`src/rtl/uldl_pkg.sv`:
```
// uldl_pkg: shared types and constants for the UL/DL packet serializer.
// Frame layout is {dir, id[7:0], parity}, transmitted MSB first.
package uldl_pkg;

    localparam int   FRAME_LEN = 10;
    localparam logic DIR_UL    = 1'b0;
    localparam logic DIR_DL    = 1'b1;

    typedef enum logic [0:0] {
        ST_IDLE  = 1'b0,
        ST_SHIFT = 1'b1
    } state_e;

    typedef struct packed {
        logic       dir;
        logic [7:0] id;
    } fifo_entry_t;

    // Even parity covers the direction bit and all eight ID bits.
    function automatic logic [FRAME_LEN-1:0] build_frame(input fifo_entry_t e);
        return {e.dir, e.id, ^{e.dir, e.id}};
    endfunction

endpackage

```
`src/rtl/uldl_sync_fifo.sv`:
```
// uldl_sync_fifo: register-based synchronous FIFO. A push while full is
// accepted when a pop frees the head entry in the same cycle.
module uldl_sync_fifo
    import uldl_pkg::*;
#(
    parameter int DEPTH = 4
) (
    input  logic                   i_clk,
    input  logic                   i_rst,
    input  logic                   i_push,
    input  logic                   i_pop,
    input  fifo_entry_t            i_wdata,
    output fifo_entry_t            o_rdata,
    output logic                   o_empty,
    output logic                   o_push_ok,
    output logic [$clog2(DEPTH):0] o_level,
    output logic [$clog2(DEPTH):0] o_level_d
);
    localparam int          AW       = $clog2(DEPTH);
    localparam logic [AW:0] LVL_FULL = (AW+1)'(DEPTH);
    localparam logic [AW:0] LVL_ONE  = (AW+1)'(1);

    fifo_entry_t   mem_q [DEPTH];
    logic [AW-1:0] wr_ptr_q, rd_ptr_q;
    logic [AW:0]   level_q, level_d;
    logic          full, pop_ok;

    assign full      = (level_q == LVL_FULL);
    assign o_empty   = (level_q == '0);
    assign pop_ok    = i_pop && !o_empty;
    assign o_push_ok = i_push && (!full || pop_ok);
    assign o_rdata   = mem_q[rd_ptr_q];
    assign o_level   = level_q;
    assign o_level_d = level_d;

    always_comb begin
        level_d = level_q;
        if (o_push_ok && !pop_ok)
            level_d = level_q + LVL_ONE;
        else if (pop_ok && !o_push_ok)
            level_d = level_q - LVL_ONE;
    end

    always_ff @(posedge i_clk) begin
        if (i_rst) begin
            wr_ptr_q <= '0;
            rd_ptr_q <= '0;
            level_q  <= '0;
        end else begin
            if (o_push_ok) wr_ptr_q <= wr_ptr_q + AW'(1);
            if (pop_ok)    rd_ptr_q <= rd_ptr_q + AW'(1);
            level_q <= level_d;
        end
    end

    // Storage is data only; pointers alone define which entries are live.
    always_ff @(posedge i_clk) begin
        if (o_push_ok) mem_q[wr_ptr_q] <= i_wdata;
    end

endmodule

```
`src/rtl/uldl_packet_serializer.sv`:
```
// uldl_packet_serializer: buffers generator packets and emits each as a 10-bit
// serial frame. Per-direction frame statistics exist only with ULDL_STATS_EN.
module uldl_packet_serializer
    import uldl_pkg::*;
#(
    parameter int DEPTH = 4,
    parameter int CNT_W = 8
) (
    input  logic                   i_clk,
    input  logic                   i_rst,
    input  logic                   i_ena,
    input  logic [7:0]             i_packet_id,
    input  logic                   i_dir_dl,
    input  logic                   i_packet_pulse,
    output logic                   o_ser_data,
    output logic                   o_ser_valid,
    output logic                   o_frame_start,
    output logic                   o_busy,
    output logic [$clog2(DEPTH):0] o_fifo_level,
    output logic [CNT_W-1:0]       o_drop_cnt,
    output logic [CNT_W-1:0]       o_ul_cnt,
    output logic [CNT_W-1:0]       o_dl_cnt
);
    localparam int         LW       = $clog2(DEPTH) + 1;
    localparam logic [3:0] LAST_BIT = 4'(FRAME_LEN - 1);

    function automatic logic [CNT_W-1:0] sat_inc(input logic [CNT_W-1:0] v);
        return (&v) ? v : v + CNT_W'(1);
    endfunction

    state_e               state_q, state_d;
    logic [3:0]           bit_cnt_q;
    logic [FRAME_LEN-1:0] sreg_q, load_frame;
    logic                 ser_data_q, ser_valid_q, frame_start_q, busy_q;
    logic [CNT_W-1:0]     drop_cnt_q;
    fifo_entry_t          wr_entry, rd_entry;
    logic                 push, push_ok, pop, fifo_empty, last_bit;
    logic [LW-1:0]        fifo_level, fifo_level_d;

    assign wr_entry   = '{dir: i_dir_dl, id: i_packet_id};
    assign push       = i_ena & i_packet_pulse;
    assign pop        = (state_q == ST_IDLE) && !fifo_empty;
    assign last_bit   = (state_q == ST_SHIFT) && (bit_cnt_q == LAST_BIT);
    assign load_frame = build_frame(rd_entry);

    uldl_sync_fifo #(.DEPTH(DEPTH)) u_fifo (
        .i_clk     (i_clk),
        .i_rst     (i_rst),
        .i_push    (push),
        .i_pop     (state_q == ST_IDLE),
        .i_wdata   (wr_entry),
        .o_rdata   (rd_entry),
        .o_empty   (fifo_empty),
        .o_push_ok (push_ok),
        .o_level   (fifo_level),
        .o_level_d (fifo_level_d)
    );

    always_comb begin
        state_d = state_q;
        case (state_q)
            ST_IDLE:  if (!fifo_empty)              state_d = ST_SHIFT;
            ST_SHIFT: if (bit_cnt_q == LAST_BIT)    state_d = ST_IDLE;
            default:                                state_d = ST_IDLE;
        endcase
    end

    // Bit 0 is registered straight from the loaded frame so it appears the cycle after the pop.
    always_ff @(posedge i_clk) begin
        if (i_rst) begin
            state_q       <= ST_IDLE;
            bit_cnt_q     <= '0;
            ser_data_q    <= 1'b0;
            ser_valid_q   <= 1'b0;
            frame_start_q <= 1'b0;
            busy_q        <= 1'b0;
            drop_cnt_q    <= '0;
        end else begin
            state_q <= state_d;
            busy_q  <= (state_d != ST_IDLE) || (fifo_level_d != '0);
            if (push && !push_ok) drop_cnt_q <= sat_inc(drop_cnt_q);
            if (state_q == ST_IDLE) begin
                bit_cnt_q     <= '0;
                frame_start_q <= pop;
                ser_valid_q   <= pop;
                ser_data_q    <= pop & load_frame[FRAME_LEN-1];
            end else begin
                frame_start_q <= 1'b0;
                ser_valid_q   <= !last_bit;
                ser_data_q    <= !last_bit & sreg_q[FRAME_LEN-1];
                bit_cnt_q     <= last_bit ? 4'd0 : bit_cnt_q + 4'd1;
            end
        end
    end

    always_ff @(posedge i_clk) begin
        if (pop)
            sreg_q <= {load_frame[FRAME_LEN-2:0], 1'b0};
        else if (state_q == ST_SHIFT)
            sreg_q <= {sreg_q[FRAME_LEN-2:0], 1'b0};
    end

`ifdef ULDL_STATS_EN
    logic             dir_q;
    logic [CNT_W-1:0] ul_cnt_q, dl_cnt_q;

    always_ff @(posedge i_clk) begin
        if (pop) dir_q <= rd_entry.dir;
    end

    always_ff @(posedge i_clk) begin
        if (i_rst) begin
            ul_cnt_q <= '0;
            dl_cnt_q <= '0;
        end else if (last_bit) begin
            if (dir_q == DIR_DL) dl_cnt_q <= sat_inc(dl_cnt_q);
            else                 ul_cnt_q <= sat_inc(ul_cnt_q);
        end
    end

    assign o_ul_cnt = ul_cnt_q;
    assign o_dl_cnt = dl_cnt_q;
`else
    assign o_ul_cnt = '0;
    assign o_dl_cnt = '0;
`endif

    assign o_ser_data    = ser_data_q;
    assign o_ser_valid   = ser_valid_q;
    assign o_frame_start = frame_start_q;
    assign o_busy        = busy_q;
    assign o_fifo_level  = fifo_level;
    assign o_drop_cnt    = drop_cnt_q;

endmodule

```
`config.mk`:
```
export PLATFORM = asap7
export DESIGN_NAME = uldl_packet_serializer
export DESIGN_NICKNAME = d
export VERILOG_FILES = /design/src/rtl/uldl_pkg.sv /design/src/rtl/uldl_sync_fifo.sv /design/src/rtl/uldl_packet_serializer.sv
export SDC_FILE = /design/constraint.sdc
export NUM_CORES = 1
export LEC_CHECK = 0
export BUFFER_PORTS_ARGS = -buffer_cell BUFx2_ASAP7_75t_R
export CORE_MARGIN = 1
export CORE_UTILIZATION = 65
export CORNER = BC
export CTS_BUF_LIST = BUFx4_ASAP7_75t_R
export CTS_CLUSTER_DIAMETER = 25
export DETAILED_ROUTE_END_ITERATION = 10
export PLACE_DENSITY = 0.95
export REMOVE_ABC_BUFFERS = 1
export SLEW_MARGIN = 20
export SYNTH_ARGS = -nofsm -noshare
export SYNTH_HDL_FRONTEND = slang
export SYNTH_SLANG_ARGS = --single-unit
```
`constraint.sdc`:
```
# times in ps, capacitances in fF
create_clock -name i_clk -period 600 [get_ports i_clk]
set_input_delay 120 -clock i_clk [delete_from_list [all_inputs] [get_ports i_clk]]
set_output_delay 120 -clock i_clk [all_outputs]
set_load 5 [all_outputs]
```
`asap7_excerpts/config.mk`:
```
# From asap7/config.mk (excerpt)
# A value set with ?= is a default, which the design's own settings replace.
export DONT_USE_CELLS          = *x1p*_ASAP7* *xp*_ASAP7*
export DONT_USE_CELLS          += SDF* ICG*
export MIN_ROUTING_LAYER       ?= M2
export MIN_CLK_ROUTING_LAYER   ?= M4
export MAX_ROUTING_LAYER       ?= M7
```
`asap7_excerpts/tech.lef`:
```
# From asap7/lef/asap7_tech_1x_201209.lef (excerpt)
LAYER M2
  TYPE ROUTING ;
  DIRECTION HORIZONTAL ;
  WIDTH 0.018 ;
  PITCH 0.045 0.036 ;
END M2
LAYER M3
  TYPE ROUTING ;
  DIRECTION VERTICAL ;
  PITCH 0.036 ;
  WIDTH 0.018 ;
END M3
LAYER M4
  TYPE ROUTING ;
  DIRECTION HORIZONTAL ;
  PITCH 0.048 ;
  WIDTH 0.024 ;
END M4
LAYER M5
  TYPE ROUTING ;
  DIRECTION VERTICAL ;
  PITCH 0.048 ;
  WIDTH 0.024 ;
END M5
LAYER M6
  TYPE ROUTING ;
  DIRECTION HORIZONTAL ;
  PITCH 0.064 ;
  WIDTH 0.032 ;
END M6
LAYER M7
  TYPE ROUTING ;
  DIRECTION VERTICAL ;
  PITCH 0.064 ;
  WIDTH 0.032 ;
  TYPE ROUTING ;
  DIRECTION VERTICAL ;
END M7
# From asap7/lef/asap7sc7p5t_28_R_1x_220121a.lef (excerpt)
SITE asap7sc7p5t
  CLASS CORE ;
  SIZE 0.054 BY 0.270 ;
END asap7sc7p5t
```
`asap7_excerpts/setRC.tcl`:
```
# From asap7/setRC.tcl (excerpt)
# kohm/um and fF/um, for estimates until the routed wires are extracted.
set_layer_rc -layer M2 -resistance 4.62311E-02 -capacitance 1.84542E-01
set_layer_rc -layer M3 -resistance 3.63251E-02 -capacitance 1.53955E-01
set_layer_rc -layer M4 -resistance 2.03083E-02 -capacitance 1.89434E-01
set_layer_rc -layer M5 -resistance 1.93005E-02 -capacitance 1.71593E-01
set_layer_rc -layer M6 -resistance 1.18619E-02 -capacitance 1.76146E-01
set_layer_rc -layer M7 -resistance 1.25311E-02 -capacitance 1.47030E-01
set_wire_rc -signal -resistance 3.23151E-02 -capacitance 1.73323E-01
set_wire_rc -clock -resistance 5.13971E-02 -capacitance 1.44549E-01
```
`asap7_excerpts/cells.lib`:
```
/* Parts of the Liberty data used for synthesis and timing (excerpt, values as in the source).
   Cells: for some kinds of gate, the type with the most instances after synthesis (run 1). Some
   cells of the worst setup path after layout (run 1) are included. Some of that path's arcs have
   their delay table, with only the index points near the path's slews and loads. Where several
   tables fit an arc's edges, the slowest sets its delay; tables that set no delay on this path are
   left out. Further tables are examples, with their first few index points only. Units and nominal
   conditions, the same in each file, are given once. Other cells, attributes and tables are
   omitted. */
/* asap7/lib/NLDM/asap7sc7p5t_AO_RVT_FF_nldm_211120.lib.gz */
library (asap7sc7p5t_AO_RVT_FF_nldm_211120) {
  delay_model : table_lookup;
  capacitive_load_unit (1,ff);
  leakage_power_unit : "1pW";
  time_unit : "1ps";
  voltage_unit : "1V";
  nom_temperature : 0;
  nom_voltage : 0.77;
  operating_conditions (PVT_0P77V_0C) {
    process : 1;
    temperature : 0;
    voltage : 0.77;
  }
  lu_table_template (delay_template_7x7_x1) {
    variable_1 : input_net_transition;
    variable_2 : total_output_net_capacitance;
  }
  cell (AO21x1_ASAP7_75t_R) {
    area : 0.08748;
    leakage_power () {
      value : 82.0151;
    }
    pin (Y) {
      direction : output;
      function : "(A1 * A2) + (B)";
      max_capacitance : 46.08;
      timing () {
        related_pin : "A1";
        timing_sense : positive_unate;
        timing_type : combinational;
        cell_fall (delay_template_7x7_x1) {
          index_1 ("5, 10, 20");
          index_2 ("1.44, 2.88");
          values ( \
            "16.4411, 20.2241", \
            "17.9323, 21.7202", \
            "20.8265, 24.6215" \
          );
        }
      }
    }
    pin (A1) {
      direction : input;
      capacitance : 0.620008;
      rise_capacitance : 0.620008;
      fall_capacitance : 0.611597;
    }
    pin (A2) {
      direction : input;
      capacitance : 0.634173;
      rise_capacitance : 0.634173;
      fall_capacitance : 0.634001;
    }
    pin (B) {
      direction : input;
      capacitance : 0.634463;
      rise_capacitance : 0.626818;
      fall_capacitance : 0.634463;
    }
  }
}
/* asap7/lib/NLDM/asap7sc7p5t_INVBUF_RVT_FF_nldm_220122.lib.gz */
library (asap7sc7p5t_INVBUF_RVT_FF_nldm_211120) {
  lu_table_template (delay_template_7x7_x1) {
    variable_1 : input_net_transition;
    variable_2 : total_output_net_capacitance;
  }
  cell (INVx1_ASAP7_75t_R) {
    area : 0.04374;
    leakage_power () {
      value : 32.6162;
    }
    pin (Y) {
      direction : output;
      function : "!A";
      max_capacitance : 46.08;
    }
    pin (A) {
      direction : input;
      capacitance : 0.683716;
      rise_capacitance : 0.683678;
      fall_capacitance : 0.683716;
    }
  }
  cell (INVx2_ASAP7_75t_R) {
    area : 0.05832;
    pin (Y) {
      direction : output;
      function : "!A";
      max_capacitance : 92.16;
      timing () {
        related_pin : "A";
        timing_sense : negative_unate;
        timing_type : combinational;
        cell_rise (delay_template_7x7_x1) {
          index_1 ("40, 80, 160, 320");
          index_2 ("11.52, 23.04");
          values ( \
            "30.3434, 45.7047", \
            "40.8575, 59.4439", \
            "55.3843, 80.322", \
            "75.2637, 109.333" \
          );
        }
      }
    }
    pin (A) {
      direction : input;
      capacitance : 1.32045;
      rise_capacitance : 1.31949;
      fall_capacitance : 1.32045;
    }
  }
}
/* asap7/lib/NLDM/asap7sc7p5t_OA_RVT_FF_nldm_211120.lib.gz */
library (asap7sc7p5t_OA_RVT_FF_nldm_211120) {
  lu_table_template (delay_template_7x7_x1) {
    variable_1 : input_net_transition;
    variable_2 : total_output_net_capacitance;
  }
  cell (OA211x2_ASAP7_75t_R) {
    area : 0.11664;
    pin (Y) {
      direction : output;
      function : "(A1 * B * C) + (A2 * B * C)";
      max_capacitance : 92.16;
      timing () {
        related_pin : "C";
        timing_sense : positive_unate;
        timing_type : combinational;
        when : "(A1 * A2 * B)";
        cell_fall (delay_template_7x7_x1) {
          index_1 ("5, 10, 20, 40");
          index_2 ("1.44, 2.88");
          values ( \
            "27.1437, 30.0481", \
            "28.6706, 31.5883", \
            "31.9513, 34.8739", \
            "39.046, 41.9706" \
          );
        }
      }
    }
    pin (A1) {
      direction : input;
      capacitance : 0.541166;
      rise_capacitance : 0.536639;
      fall_capacitance : 0.541166;
    }
    pin (A2) {
      direction : input;
      capacitance : 0.570419;
      rise_capacitance : 0.570067;
      fall_capacitance : 0.570419;
    }
    pin (B) {
      direction : input;
      capacitance : 0.437017;
      rise_capacitance : 0.437017;
      fall_capacitance : 0.430291;
    }
    pin (C) {
      direction : input;
      capacitance : 0.447261;
      rise_capacitance : 0.447261;
      fall_capacitance : 0.439142;
    }
  }
}
/* asap7/lib/NLDM/asap7sc7p5t_SIMPLE_RVT_FF_nldm_211120.lib.gz */
library (asap7sc7p5t_SIMPLE_RVT_FF_nldm_250407) {
  lu_table_template (delay_template_7x7) {
    variable_1 : input_net_transition;
    variable_2 : total_output_net_capacitance;
  }
  power_lut_template (power_template_7x7) {
    variable_1 : input_transition_time;
    variable_2 : total_output_net_capacitance;
  }
  cell (NAND3x1_ASAP7_75t_R) {
    area : 0.16038;
    pin (Y) {
      direction : output;
      function : "(!A) + (!B) + (!C)";
      max_capacitance : 46.08;
      timing () {
        related_pin : "A";
        timing_sense : negative_unate;
        timing_type : combinational;
        cell_rise (delay_template_7x7) {
          index_1 ("5, 10, 20, 40");
          index_2 ("0.72, 1.44");
          values ( \
            "7.12961, 9.28674", \
            "8.72899, 10.8343", \
            "11.1919, 13.8669", \
            "14.7761, 18.2424" \
          );
        }
      }
    }
    pin (A) {
      direction : input;
      capacitance : 1.42068;
      rise_capacitance : 1.41627;
      fall_capacitance : 1.42068;
    }
    pin (B) {
      direction : input;
      capacitance : 1.38196;
      rise_capacitance : 1.38196;
      fall_capacitance : 1.33708;
    }
    pin (C) {
      direction : input;
      capacitance : 1.33341;
      rise_capacitance : 1.33341;
      fall_capacitance : 1.28371;
    }
  }
  cell (NOR2x1_ASAP7_75t_R) {
    area : 0.08748;
    cell_leakage_power : 45.8729;
    leakage_power () {
      value : 45.8729;
    }
    pin (Y) {
      direction : output;
      function : "(!A * !B)";
      max_capacitance : 46.08;
      internal_power () {
        related_pin : "B";
        rise_power (power_template_7x7) {
          index_1 ("5, 10, 20");
          index_2 ("0.72, 1.44, 2.88");
          values ( \
            "0.582777, 0.596245, 0.607077", \
            "0.567803, 0.578972, 0.593691", \
            "0.565157, 0.570824, 0.580211" \
          );
        }
      }
    }
    pin (A) {
      direction : input;
      capacitance : 1.08944;
      rise_capacitance : 1.05275;
      fall_capacitance : 1.08944;
    }
    pin (B) {
      direction : input;
      capacitance : 1.10419;
      rise_capacitance : 1.10419;
      fall_capacitance : 1.10223;
    }
  }
  cell (OR3x1_ASAP7_75t_R) {
    area : 0.08748;
    pin (Y) {
      direction : output;
      function : "(A) + (B) + (C)";
      max_capacitance : 46.08;
      timing () {
        related_pin : "B";
        timing_sense : positive_unate;
        timing_type : combinational;
        cell_fall (delay_template_7x7) {
          index_1 ("10, 20, 40");
          index_2 ("0.72, 1.44, 2.88, 5.76");
          values ( \
            "20.2748, 22.8326, 27.0857, 34.4821", \
            "22.4748, 25.0305, 29.2927, 36.6892", \
            "25.9875, 28.6273, 33.0291, 40.5594" \
          );
        }
      }
    }
    pin (A) {
      direction : input;
      capacitance : 0.653695;
      rise_capacitance : 0.653695;
      fall_capacitance : 0.652467;
    }
    pin (B) {
      direction : input;
      capacitance : 0.613187;
      rise_capacitance : 0.60146;
      fall_capacitance : 0.613187;
    }
    pin (C) {
      direction : input;
      capacitance : 0.646268;
      rise_capacitance : 0.633163;
      fall_capacitance : 0.646268;
    }
  }
}
/* asap7/lib/NLDM/asap7sc7p5t_SEQ_RVT_FF_nldm_220123.lib */
library (asap7sc7p5t_SEQ_RVT_FF_nldm_220123) {
  lu_table_template (delay_template_7x7) {
    variable_1 : input_net_transition;
    variable_2 : total_output_net_capacitance;
  }
  power_lut_template (passive_power_template_7x1) {
    variable_1 : input_transition_time;
  }
  cell (DFFHQNx1_ASAP7_75t_R) {
    area : 0.2916;
    leakage_power () {
      value : 150.698;
    }
    pin (QN) {
      direction : output;
      function : "IQN";
      max_capacitance : 46.08;
      timing () {
        related_pin : "CLK";
        timing_sense : non_unate;
        timing_type : rising_edge;
        cell_fall (delay_template_7x7) {
          index_1 ("10, 20, 40");
          index_2 ("11.52, 23.04");
          values ( \
            "66.7169, 93.9906", \
            "69.46, 96.7046", \
            "73.3693, 100.627" \
          );
        }
      }
    }
    pin (CLK) {
      direction : input;
      capacitance : 0.52201;
      rise_capacitance : 0.517449;
      fall_capacitance : 0.52201;
      internal_power () {
        when : "(!D * !QN)";
        fall_power (passive_power_template_7x1) {
          index_1 ("5, 10, 20");
          values ( \
            "0.729938, 0.724046, 0.718802" \
          );
        }
      }
    }
    pin (D) {
      direction : input;
      capacitance : 0.62135;
      rise_capacitance : 0.62135;
      fall_capacitance : 0.619256;
    }
    ff (IQN,IQNN) {
      clocked_on : "CLK";
      next_state : "!D";
    }
  }
}
```
; Word-level counts from Yosys, hierarchy flattened
; Memory sizes are Yosys's and may differ from the RTL's. A register that Yosys moved wholly into a read port is not among the register bits.
; Index checks and enable logic that the tools add are counted.
[totals]
in_bits = 13
output_inout_bits = 31
reg_bits = 33
mem_count = 1
ram_bits = 36
elab_cells = 59
[classes]
bitwise_logic = 5
muxes = 13
eq_ne = 2
reduce_logical = 21
addsub = 6
[memory_table]
columns = name, words, word_bits, rd, rd_clocked_by_memory_dff, write_ports, line_no
row1 = u_fifo.mem_q, 4, 9, 1, 1, 1, uldl_sync_fifo.sv:23  ; fifo_entry_t mem_q [DEPTH];
[ops]
columns = cell, count
row1 = two-way mux 10 bit, 2
row2 = XOR reduction 9 bit, 1
row3 = adder 8 x 1 -> 8 bit (second input constant), 1
row4 = AND reduction 8 bit, 1
row5 = logical AND 1 bit, 6
row6 = two-way mux 1 bit, 6
row7 = two-way mux 3 bit, 2
row8 = logical NOT 1 bit, 5
row9 = adder 2 x 1 -> 2 bit (second input constant), 2
row10 = adder 4 x 1 -> 4 bit (second input constant), 1
row11 = == test 4 bit (second input constant), 1
row12 = two-way mux 2 bit, 2
row13 = adder 3 x 1 -> 3 bit (second input constant), 1
row14 = bitwise AND 1 bit, 3
row15 = == test 3 bit (second input constant), 1
row16 = logical NOT 3 bit, 1
row17 = nonzero test 3 bit, 1
row18 = OR reduction 3 bit, 1
row19 = subtractor 3 x 1 -> 3 bit (second input constant), 1
row20 = logical OR 1 bit, 2
row21 = NOT 1 bit, 2
row22 = one-hot mux 1 bit (2 select lines), 1
row23 = AND reduction 2 bit, 1
row24 = nonzero test 2 bit, 1
row25 = OR reduction 2 bit, 1

; Logic depth before layout (Yosys ltp)
; Gate-level depths: netlist (run 1).
[logic_depth]
ltp_word = 11
ltp_mapped = 9
mapped_depth_nobuf = 7

; Hierarchy
; From an unflattened synthesis (run 1), not the netlist that was laid out.
[unflattened]
cells_unflattened = 420
hier_area_um2 = 51.584
[by_module_without_submodules]
columns = mod, cells_each, instances, area_each_um2, seq_area_each_um2
row1 = uldl_sync_fifo, 271, 1, 32.995, 13.122
row2 = uldl_packet_serializer, 149, 1, 18.590, 7.290

; Worst setup path after synthesis (run 1)
; Ideal clock, no wire load.
[synth_timing]
path_type = input to register
from = input port i_ena
to = register drop_cnt_q[2] (netlist: o_drop_cnt[2])
path_buffers = 0
setup_time_ps = 15.0
setup_slack_ps = 319.5
required_ps = 585.0
cell_stages = 6
arrival_ps = 265.5
cell_sequence = NAND2x1 > OR5x1 > OR3x1 > OR2x2 > XNOR2x2 > AND2x2
[synth_between]
elab_chain_len = 5
[synth_lines]
columns = element, line_no
row1 = from (decl), uldl_packet_serializer.sv:11  ; input logic i_ena,
row2 = bitwise AND 1 bit *, uldl_packet_serializer.sv:41  ; assign push = i_ena & i_packet_pulse;
row3 = logical AND 1 bit, uldl_sync_fifo.sv:31  ; assign o_push_ok = i_push && (!full || pop_ok);
row4 = logical NOT 1 bit, uldl_packet_serializer.sv:81  ; if (push && !push_ok) drop_cnt_q <= sat_inc(drop_cnt_q);
row5 = logical AND 1 bit *, uldl_packet_serializer.sv:81
row6 = AND reduction 2 bit (no line) *, n/a
row7 = to (signal assigned), uldl_packet_serializer.sv:81
row8 = to (decl), uldl_packet_serializer.sv:35  ; logic [CNT_W-1:0] drop_cnt_q;
; Every way passes the cells marked *; elsewhere a longest branch is shown, timed or not.
; A chain may end at the register's enable or synchronous reset.

; Use of the excerpt's cells after synthesis (run 1)
[synth_cell_usage]
columns = cell_type, count, total_area_um2
row1 = DFFHQNx1, 70, 20.412
row2 = NOR2x1, 48, 4.199
row3 = AO21x1, 43, 3.762
row4 = INVx1, 41, 1.793
row5 = OR3x1, 14, 1.225
row6 = OA211x2, 9, 1.050
row7 = NAND3x1, 2, 0.321
row8 = INVx2, 2, 0.117
row9 = types not in the excerpt (21), 153, 17.365
row10 = total, 382, 50.243

; Cell delays on the worst setup path of the routed design (run 1)
; Extracted parasitics: loads include the wires, and delays are computed at the effective capacitance, not at the whole load.
[layout_path_start]
path_type = register to register
launch_clock_arrival_ps = 45.3
[layout_path_arcs]
columns = cell_type, pins, edge_in_out, input_wire_delay_ps, input_slew_ps, load_fF, arc_delay_ps
row1 = DFFHQNx1, CLK to QN, rise to fall, 0.0, 15.7, 20.50, 86.3
row2 = INVx2, A to Y, fall to rise, 3.0, 117.6, 21.81, 66.1
row3 = AOI211x1, A2 to Y, rise to fall, 1.1, 95.1, 0.90, 29.3
row4 = AO221x1, C to Y, fall to fall, 0.1, 32.9, 1.62, 29.9
row5 = OA211x2, C to Y, fall to fall, 0.1, 14.9, 2.27, 31.9
row6 = OR3x1, B to Y, fall to fall, 0.2, 13.4, 2.32, 26.1
row7 = AO21x1, A1 to Y, fall to fall, 0.2, 17.1, 1.49, 20.1
row8 = NAND3x1, A to Y, fall to rise, 0.1, 11.1, 0.66, 8.8
[layout_capture]
arrival_ps = 348.8
required_ps = 635.7
setup_slack_ps = 287.0

==> key figures, run 1 <==
Setup path
  • Buf+Inv Stages, Crit Path: 1
  • Setup Crit Path Kind: register to register
  • Reg2Reg Capture Point: sreg_q[1]$_SDFFCE_PN0P_
  • Crit-path slowest cell: DFFHQNx1
  • Max stage delay on crit path: 86 ps
  • Reg2Reg Depth: 7
  • Arr. time, crit path: 349 ps
  • Critical Path, Cell by Cell: INVx2 -> AOI211x1 -> AO221x1 -> OA211x2 -> OR3x1 -> AO21x1 -> NAND3x1
  • CP required: approximately 640 ps
  • CP Depth: 7
  • R2r setup slk: 287 ps
  • Endpoint type of the worst setup path: register
  • CP Launch Type: register
  • Crit path max-delay family: compound AO/OA/AOI/OAI gates
  • CP Max Fanout: 25
  • CP endpoint: sreg_q[1]$_SDFFCE_PN0P_

STA
  • Setup TNS: 0 ps
  • Finish-stage setup viols: 0
  • Worst slew pin tran: 136 ps
  • Slew HR: 57.6%
  • Setup Skew: a little over 3 ps
  • Hold slack: 38.7 ps
  • Final Hold Fails: 0
  • Final Critical Period: 313 ps
  • Final period utilization: 52.2%
  • RSZ-0062 raised after global routing: no
  • Fmax: 3190 MHz
  • Max-slew violation count: 0

CTS
  • # clock sinks: 70
  • Clk Latency, worst-skew pair: 46 ps
  • Total CTS buffers: 9
  • CTS tree: done
  • Post-CTS resize count: 0
  • Setup bufs post-CTS: 0
  • Clock Path Buffers: 2
  • CTS root buf: BUFx4
  • H-tree depth: 3
  • Hold_buf cts: 0
  • Clock Pin Slew Worst Setup and Hold Paths: around 17 ps

Floorplanning
  • IO Count: 44
  • Num rows: 32
  • Die Y-Extent: 10.8 um
  • Die Footprint: approximately 120 um2
  • Core Area: 75.6 um2
  • Die X: around 11 um
  • Initial Utilization: 66.5%

Route
  • Vias per cell: 6.68
  • Starting DRT DRC Count: 97
  • DR WL M3: 391 um
  • # DRC: 0
  • Antenna Violating Nets Remaining: 0
  • Routed len/inst: between 1.5 and 2 um
  • DRT Wirelength: 763 um
  • Routed via count: 3135
  • Routed wl M4: 70 um
  • M2 Routed Length: 278 um
  • Top Layer Used: M5
  • Pre-antenna DRT Iters: 3

Layout
  • Cell area after layout: 53.5 um2
  • Most frequent cells in the layout: 70 x DFFHQNx1, 48 x NOR2x1, 43 x AO21x1
  • Layout area overhead: 6.41%
  • Share of layout cells above drive strength 1: 28.1%
  • Final Non-Filler Cells: ~470
  • Fin nets: 413
  • Commonest non-fill, non-tap cell in the layout: DFFHQNx1
  • Diode count: 0

Synth
  • Yosys cell types: 29
  • Synth Area per Inst: around 0.13 um2
  • Primary FF master, synth: DFFHQNx1
  • Post-Syn Instances: 382
  • Yosys synthesis warning count: 1
  • Sequential area share after synthesis: 40.6%
  • Synthesis-stage register bit count: 70
  • Netlist Area Pre-Place: ~50 um2
  • Ys async rst share: 0%

Place
  • Port bufs: 27
  • DP Area: 52.0 um2
  • HPWL after detailed placement: 556 um
  • Post-Place Cells: between 400 and 500
  • Routability cong.: 0.518

Global route
  • GRT Overall Usage: 8.65%
  • GRT overflow: 0
  • First-pass GRT wire length: 1.29 mm
  • Pin count of the biggest net entering global routing: 26
  • Vias in the first global route: 3101

Power and ir drop
  • Worst VDD drop: 2640 uV
  • Leakage: 30.2 nW
  • Pwr Density: 12600 mW/mm2

Min path
  • Type of the worst min-delay path: register to register

Flow run
  • Max cap viols: 0

Run status
  • Outcome: completed
==> cell type report <==
cell class                 count  area (um2)
tie                           16       0.700
clock buffer                  12        1.22
sequential                    70        20.4
fill                         398        22.1
clock inverter                 4       0.277
tap                           64        1.87
inverter                      43        1.91
timing repair buffer          27        1.97
multi-input combinational    233        25.1
==> kinds of logic after synthesis <==
group	count (synthesis)	synth area share (%)
flops	70	40.6
buf+inv	78	9.32
compound gates	99	24.8
other cells	1	0.0871
xor+xnor	9	2.87
simple gates	125	22.3
==> per-layer routing <==
layer  GRT usage, %  up-vias
M5             2.33        0
M7                0        -
M3             18.6      155
M1                -     1293
M2             17.2     1660
M6                0        0
M4             3.85       27
==> registers in the layout (all words and copies together), names as in the netlist, named ones only <==
name and count:
u_fifo.mem_q 36, sreg_q 9, o_drop_cnt 8, bit_cnt_q 4, u_fifo.o_level 3, u_fifo.rd_ptr_q 2
u_fifo.wr_ptr_q 2, o_busy 1, o_frame_start 1, o_ser_data 1, state_q 1
==> worst min-delay path by stage <==
stage	endpoint	slack (ps)	from	depth (start not counted)
final	o_drop_cnt[7]$_SDFFE_PP0P_	39	o_drop_cnt[7]$_SDFFE_PP0P_	1
after global routing	o_drop_cnt[7]$_SDFFE_PP0P_	40	o_drop_cnt[7]$_SDFFE_PP0P_	1
after CTS	o_drop_cnt[7]$_SDFFE_PP0P_	39	o_drop_cnt[7]$_SDFFE_PP0P_	1
after detailed placement	o_drop_cnt[7]$_SDFFE_PP0P_	39	o_drop_cnt[7]$_SDFFE_PP0P_	1
after global placement	o_drop_cnt[7]$_SDFFE_PP0P_	38	o_drop_cnt[7]$_SDFFE_PP0P_	1
after floorplan	o_drop_cnt[7]$_SDFFE_PP0P_	37	o_drop_cnt[7]$_SDFFE_PP0P_	1
==> where the power goes <==
group / leakage (nW) / switching [W] / internal [W] / total [W]
clock network: 1.09 / 0.0000614 / 0.0000504 / 0.000112
registers: 10.8 / 0.0000496 / 0.000254 / 0.000304
logic: 18.3 / 0.000120 / 0.000138 / 0.000258
total: 30.2 / 0.000231 / 0.000443 / 0.000674
==> stage by stage <==
step | util (%) | total power [W] | setup slack, ps
floorplan | - | 0.000535 | 312
global placement | 68.8 | 0.000560 | 292
detailed placement | 68.8 | 0.000567 | 288
CTS | 70.7 | 0.000674 | 286
global route | 70.7 | 0.000693 | 276
finish | 70.7 | 0.000674 | 287
==> cells in the mapped netlist (all sizes together), types with 7 or more instances <==
cell type | number | area, um2
DFFHQN | 70 | 20.4
NOR2 | 48 | 4.20
AO21 | 43 | 3.76
INV | 43 | 1.91
BUF | 35 | 2.77
AND2 | 25 | 2.19
OR3 | 14 | 1.22
AND3 | 11 | 0.962
NAND2 | 11 | 0.962
AO211 | 10 | 2.33
OA211 | 9 | 1.05
OA222 | 8 | 1.40
AOI211 | 7 | 1.22
AOI21 | 7 | 0.816
OAI21 | 7 | 0.816
(Power assumes the default switching activity.)
==> run 2: changes to the inputs <==
--- a/config.mk
+++ b/config.mk
@@ -7,12 +7,12 @@
 export LEC_CHECK = 0
 export BUFFER_PORTS_ARGS = -buffer_cell BUFx2_ASAP7_75t_R
 export CORE_MARGIN = 1
-export CORE_UTILIZATION = 65
+export CORE_UTILIZATION = 54
 export CORNER = BC
 export CTS_BUF_LIST = BUFx4_ASAP7_75t_R
 export CTS_CLUSTER_DIAMETER = 25
 export DETAILED_ROUTE_END_ITERATION = 10
-export PLACE_DENSITY = 0.95
+export PLACE_DENSITY = 0.9
 export REMOVE_ABC_BUFFERS = 1
 export SLEW_MARGIN = 20
 export SYNTH_ARGS = -nofsm -noshare
==> constraint.sdc (replaced) <==
# times in ps, capacitances in fF
create_clock -name i_clk -period 270 [get_ports i_clk]
set_input_delay 54 -clock i_clk [delete_from_list [all_inputs] [get_ports i_clk]]
set_output_delay 54 -clock i_clk [all_outputs]
set_load 5 [all_outputs]
==> key figures, run 2 (synthesis results as in run 1) <==
Floorplanning
  • Core Area: slightly above 90 um2
  • Num rows: 35
  • IO Count: 44
  • Die Footprint: 136 um2
  • Die Y-Extent: around 12 um
  • Initial Utilization: 55.3%
  • Die X: 11.6 um

Setup path
  • Setup Crit Path Kind: register to register
  • Endpoint type of the worst setup path: register
  • CP required: 305 ps
  • Max stage delay on crit path: ~42 ps
  • Buf+Inv Stages, Crit Path: 1
  • CP Max Fanout: 24
  • Critical Path, Cell by Cell: BUFx3 -> AND2x2 -> AO211x2 -> AO221x1 -> OA211x2 -> OR3x1 -> AO21x1 -> NAND3x1
  • Crit path max-delay family: compound AO/OA/AOI/OAI gates
  • Arr. time, crit path: roughly 280 ps
  • CP Launch Type: register
  • Crit-path slowest cell: DFFHQNx1

Power and ir drop
  • Switch Pwr: 0.000517 W
  • Worst VDD drop: 9460 uV
  • Pwr Density: roughly 27000 mW/mm2
  • Clock power share: 15.3%
  • Share of power burned in registers: a little over two fifths
  • Leakage: between 30 and 40 nW
  • Comb pwr share: 40.9%
  • Switching Fraction: 34.8%
  • P_int: around 0.00097 W

Global route
  • GRT overflow: 0
  • Pin count of the biggest net entering global routing: 25
  • Vias in the first global route: 3037
  • First-pass GRT wire length: 1.29 mm
  • GRT Overall Usage: 7.10%

CTS
  • # clock sinks: 70
  • Clock Path Buffers: 2
  • CTS tree: done
  • Clk Latency, worst-skew pair: ~46 ps
  • CTS root buf: BUFx4
  • H-tree depth: 3
  • Clock Pin Slew Worst Setup and Hold Paths: 17 ps
  • Setup bufs post-CTS: 0
  • Post-CTS resize count: 0
  • Hold_buf cts: 0
  • Total CTS buffers: 9

Place
  • Port bufs: 27
  • Routability cong.: approximately 0.52
  • Pre-CTS WS: 32.3 ps
  • HPWL after detailed placement: about 570 um
  • Post-Place Cells: 466

STA
  • RSZ-0062 raised after global routing: no
  • Final Hold Fails: 0
  • Fmax: 4150 MHz
  • Final period utilization: 89.2%
  • Hold slack: between 20 and 25 ps
  • Finish-stage setup viols: 0
  • Slew HR: around 73%
  • Worst slew pin tran: 86.6 ps
  • Final Critical Period: 241 ps
  • Setup TNS: 0 ps
  • Setup Skew: 3.11 ps
  • Final worst slack: 29.3 ps
  • Max-slew violation count: 0

Route
  • Pre-antenna DRT Iters: 4
  • Starting DRT DRC Count: 80
  • DR WL M3: between 300 and 400 um
  • # DRC: 0
  • DRT Wirelength: 770 um
  • Routed len/inst: 1.60 um
  • Antenna Violating Nets Remaining: 0
  • Routed via count: 3113
  • Routed wl M4: 66 um
  • Vias per cell: 6.47
  • M2 Routed Length: 308 um

Min path
  • Type of the worst min-delay path: input pin to register
  • Hold path start: i_rst

Layout
  • Diode count: 0
  • Max FFs per register: 36
  • Commonest non-fill, non-tap cell in the layout: DFFHQNx1
  • Most frequent cells in the layout: 70 x DFFHQNx1, 48 x NOR2x1, 43 x AO21x1
  • Final Non-Filler Cells: 481
  • Register with the most flip-flops: u_fifo.mem_q
  • Share of layout cells above drive strength 1: approximately 29%
  • Layout area overhead: 7.60%
  • Final Util: 59.5%
  • Fin nets: 420

Run status
  • Outcome: completed

Flow run
  • Max cap viols: 0
==> run 2: path summary, 6_finish.rpt <==
check,end,slack [ps],cells past startpoint
hold reg to reg,o_drop_cnt[7]$_SDFFE_PP0P_,40,1
setup reg to reg,sreg_q[1]$_SDFFCE_PN0P_,29,8
hold / removal,u_fifo.o_level[2]$_SDFF_PP0_,23,2
setup / recovery,sreg_q[1]$_SDFFCE_PN0P_,29,8
==> run 2: layer usage <==
metal  share of wire (%)  vias to the layer above  global-route usage [%]
M5                   2.5                        0                    1.65
M1                     -                     1306                       -
M7                     0                        -                       0
M2                    40                     1656                    15.8
M4                   8.6                       25                    3.02
M6                     0                        0                       0
M3                    49                      126                    14.2
==> run 2: cell type report <==
cell class	count	area (um2)
multi-input cells	233	25.1
clock buffers	9	0.919
clock inverters	6	0.394
repair buffers	34	2.58
fillers	450	36.8
flip-flops and latches	70	20.4
well taps	70	2.04
inverters	43	1.91
tie cells	16	0.700
==> run 2: power groups by stage <==
stage | clock network (W) | registers [W] | logic [W]
after detailed placement | 0 | 0.000665 | 0.000605
after global placement | 0 | 0.000663 | 0.000592
final | 0.000227 | 0.000651 | 0.000608
after global routing | 0.000239 | 0.000656 | 0.000633
after CTS | 0.000228 | 0.000651 | 0.000607
after floorplan | 0 | 0.000674 | 0.000515
==> run 2: metrics by stage <==
stage / total power [W] / cell area, um2
6_report: 0.00148 / 54.1
5_1_grt: 0.00153 / 54.1
4_1_cts: 0.00149 / 54.1
3_5_place_dp: 0.00127 / 52.8
3_3_place_gp: 0.00126 / 52.8
2_1_floorplan: 0.00119 / 48.1
==> run 3: changes to the inputs <==
==> constraint.sdc (replaced) <==
# times in ps, capacitances in fF
create_clock -name i_clk -period 270 [get_ports i_clk]
set_input_delay 0 -clock i_clk [delete_from_list [all_inputs] [get_ports i_clk]]
set_output_delay 0 -clock i_clk [all_outputs]
set_load 5 [all_outputs]
==> key figures, run 3 (synthesis results as in run 1) <==
CTS
  • Total CTS buffers: 9
  • Clk Latency, worst-skew pair: 47 ps
  • Setup bufs post-CTS: 0
  • Post-CTS resize count: 0
  • # clock sinks: 70
  • H-tree depth: 3
  • CTS root buf: BUFx4
  • CTS tree: done
  • Clock Path Buffers: 2
  • Clock Pin Slew Worst Setup and Hold Paths: 19 ps

Setup path
  • Endpoint type of the worst setup path: register
  • Setup Crit Path Kind: register to register
  • CP required: 307 ps
  • CP Max Fanout: 24
  • CP Launch Type: register
  • Arr. time, crit path: 278 ps

STA
  • Final worst slack: around 30 ps
  • Setup Skew: roughly 3.5 ps
  • Worst slew pin tran: around 85 ps
  • Finish-stage setup viols: 0
  • Fmax: 4150 MHz
  • RSZ-0062 raised after global routing: no
  • Hold slack: 4.62 ps
  • Final period utilization: 89.2%
  • Slew HR: 73.5%
  • Final Hold Fails: 0
  • Max-slew violation count: 0
  • Final Critical Period: ~240 ps

Route
  • Routed via count: around 3400
  • # DRC: 0
  • Antenna Violating Nets Remaining: 0
  • DRT Wirelength: 812 um
  • Vias per cell: 6.44
  • Starting DRT DRC Count: 85
  • Routed len/inst: 1.56 um
  • Pre-antenna DRT Iters: 3

Floorplanning
  • Die Y-Extent: 11.6 um
  • Die Footprint: around 140 um2
  • Initial Utilization: 55.3%
  • Core Area: 90.8 um2
  • IO Count: 44
  • Num rows: 35
  • Die X: 11.6 um

Layout
  • Layout area overhead: 13.7%
  • Share of layout cells above drive strength 1: 35.6%
  • Most frequent cells in the layout: 70 x DFFHQNx1, 67 x BUFx2, 48 x NOR2x1
  • Fin nets: 460
  • Register with the most flip-flops: u_fifo.mem_q
  • Diode count: 0
  • Max FFs per register: 36
  • Commonest non-fill, non-tap cell in the layout: DFFHQNx1
  • Fill count: 442

Global route
  • First-pass GRT wire length: 1.38 mm
  • Vias in the first global route: ~3200
  • GRT overflow: 0
  • GRT Overall Usage: 7.61%
  • Pin count of the biggest net entering global routing: 25

Place
  • Pre-CTS WS: approximately 34 ps
  • Routability cong.: 0.513
  • Port bufs: 27
  • HPWL after detailed placement: 577 um

Power and ir drop
  • Pwr Density: 26800 mW/mm2
  • Worst VDD drop: approximately 6900 uV
  • Leakage: 32.7 nW

Min path
  • Type of the worst min-delay path: input pin to register

Run status
  • Outcome: completed

Flow run
  • Max cap viols: 0
## run 3: cell count changes in the layout (fill, tap and decap cells not counted), sizes merged
cell and change:
BUF +41
## run 3: through the flow
stage                     util [%]  area, um2  setup TNS [ps]  cells  total power, W
after floorplan                  -       48.1           -18.2    362         0.00119
after global placement        58.1       52.8               0    466         0.00126
after detailed placement      58.1       52.8               0    466         0.00127
after CTS                     62.9       57.1               0    522         0.00153
after global routing          62.9       57.1               0    522         0.00158
final                         62.9       57.1               0    522         0.00153
## run 3: repair_timing
item	CTS	global route
hold endpoints to repair	47	0
setup endpoints to repair	0	0
hold buffers	40	0
## run 3: cell type report
class | count | area, um2 | share of cell area, %
clock buffer | 10 | 1.02 | 1.79
sequential | 70 | 20.4 | 35.7
timing repair buffer | 74 | 5.50 | 9.62
clock inverter | 6 | 0.452 | 0.791
multi-input combinational | 233 | 25.1 | 43.9
inverter | 43 | 1.91 | 3.34
tie | 16 | 0.700 | 1.22
tap | 70 | 2.04 | 3.57
## run 3: routing by layer
metal / vias up / track usage [%] / routed length, um
M6: 0 / 0 / 0
M1: 1387 / - / -
M5: 0 / 2.05 / 19
M3: 147 / 16.1 / 410
M2: 1806 / 15.8 / 314
M4: 24 / 2.99 / 67
M7: - / 0 / 0
## run 3: critical path, stage by stage, from the launching register on
cell	delay (ps)
DFFHQNx1	43
BUFx3	32
AND2x2	25
AO211x2	18
AO221x1	24
OA211x2	31
OR3x1	26
AO21x1	20
NAND3x1	9
## run 3: worst paths after layout
check	end	slack, ps	depth (start not counted)	startpoint
max	sreg_q[1]$_SDFFCE_PN0P_	29	8	register
min	o_drop_cnt[6]$_SDFFE_PP0P_	5	5	i_rst
max reg2reg	sreg_q[1]$_SDFFCE_PN0P_	29	8	register
min reg2reg	register	46	2	u_fifo.rd_ptr_q[1]$_SDFFE_PP0P_
## run 3: power by group
part / leakage (nW) / switching, W / internal [W] / total (W)
Combinational: 20.9 / 0.000299 / 0.000336 / 0.000635
Sequential: 10.8 / 0.0000849 / 0.000564 / 0.000649
Clock: 1.07 / 0.000148 / 0.000100 / 0.000248
Total: 32.7 / 0.000531 / 0.00100 / 0.00153
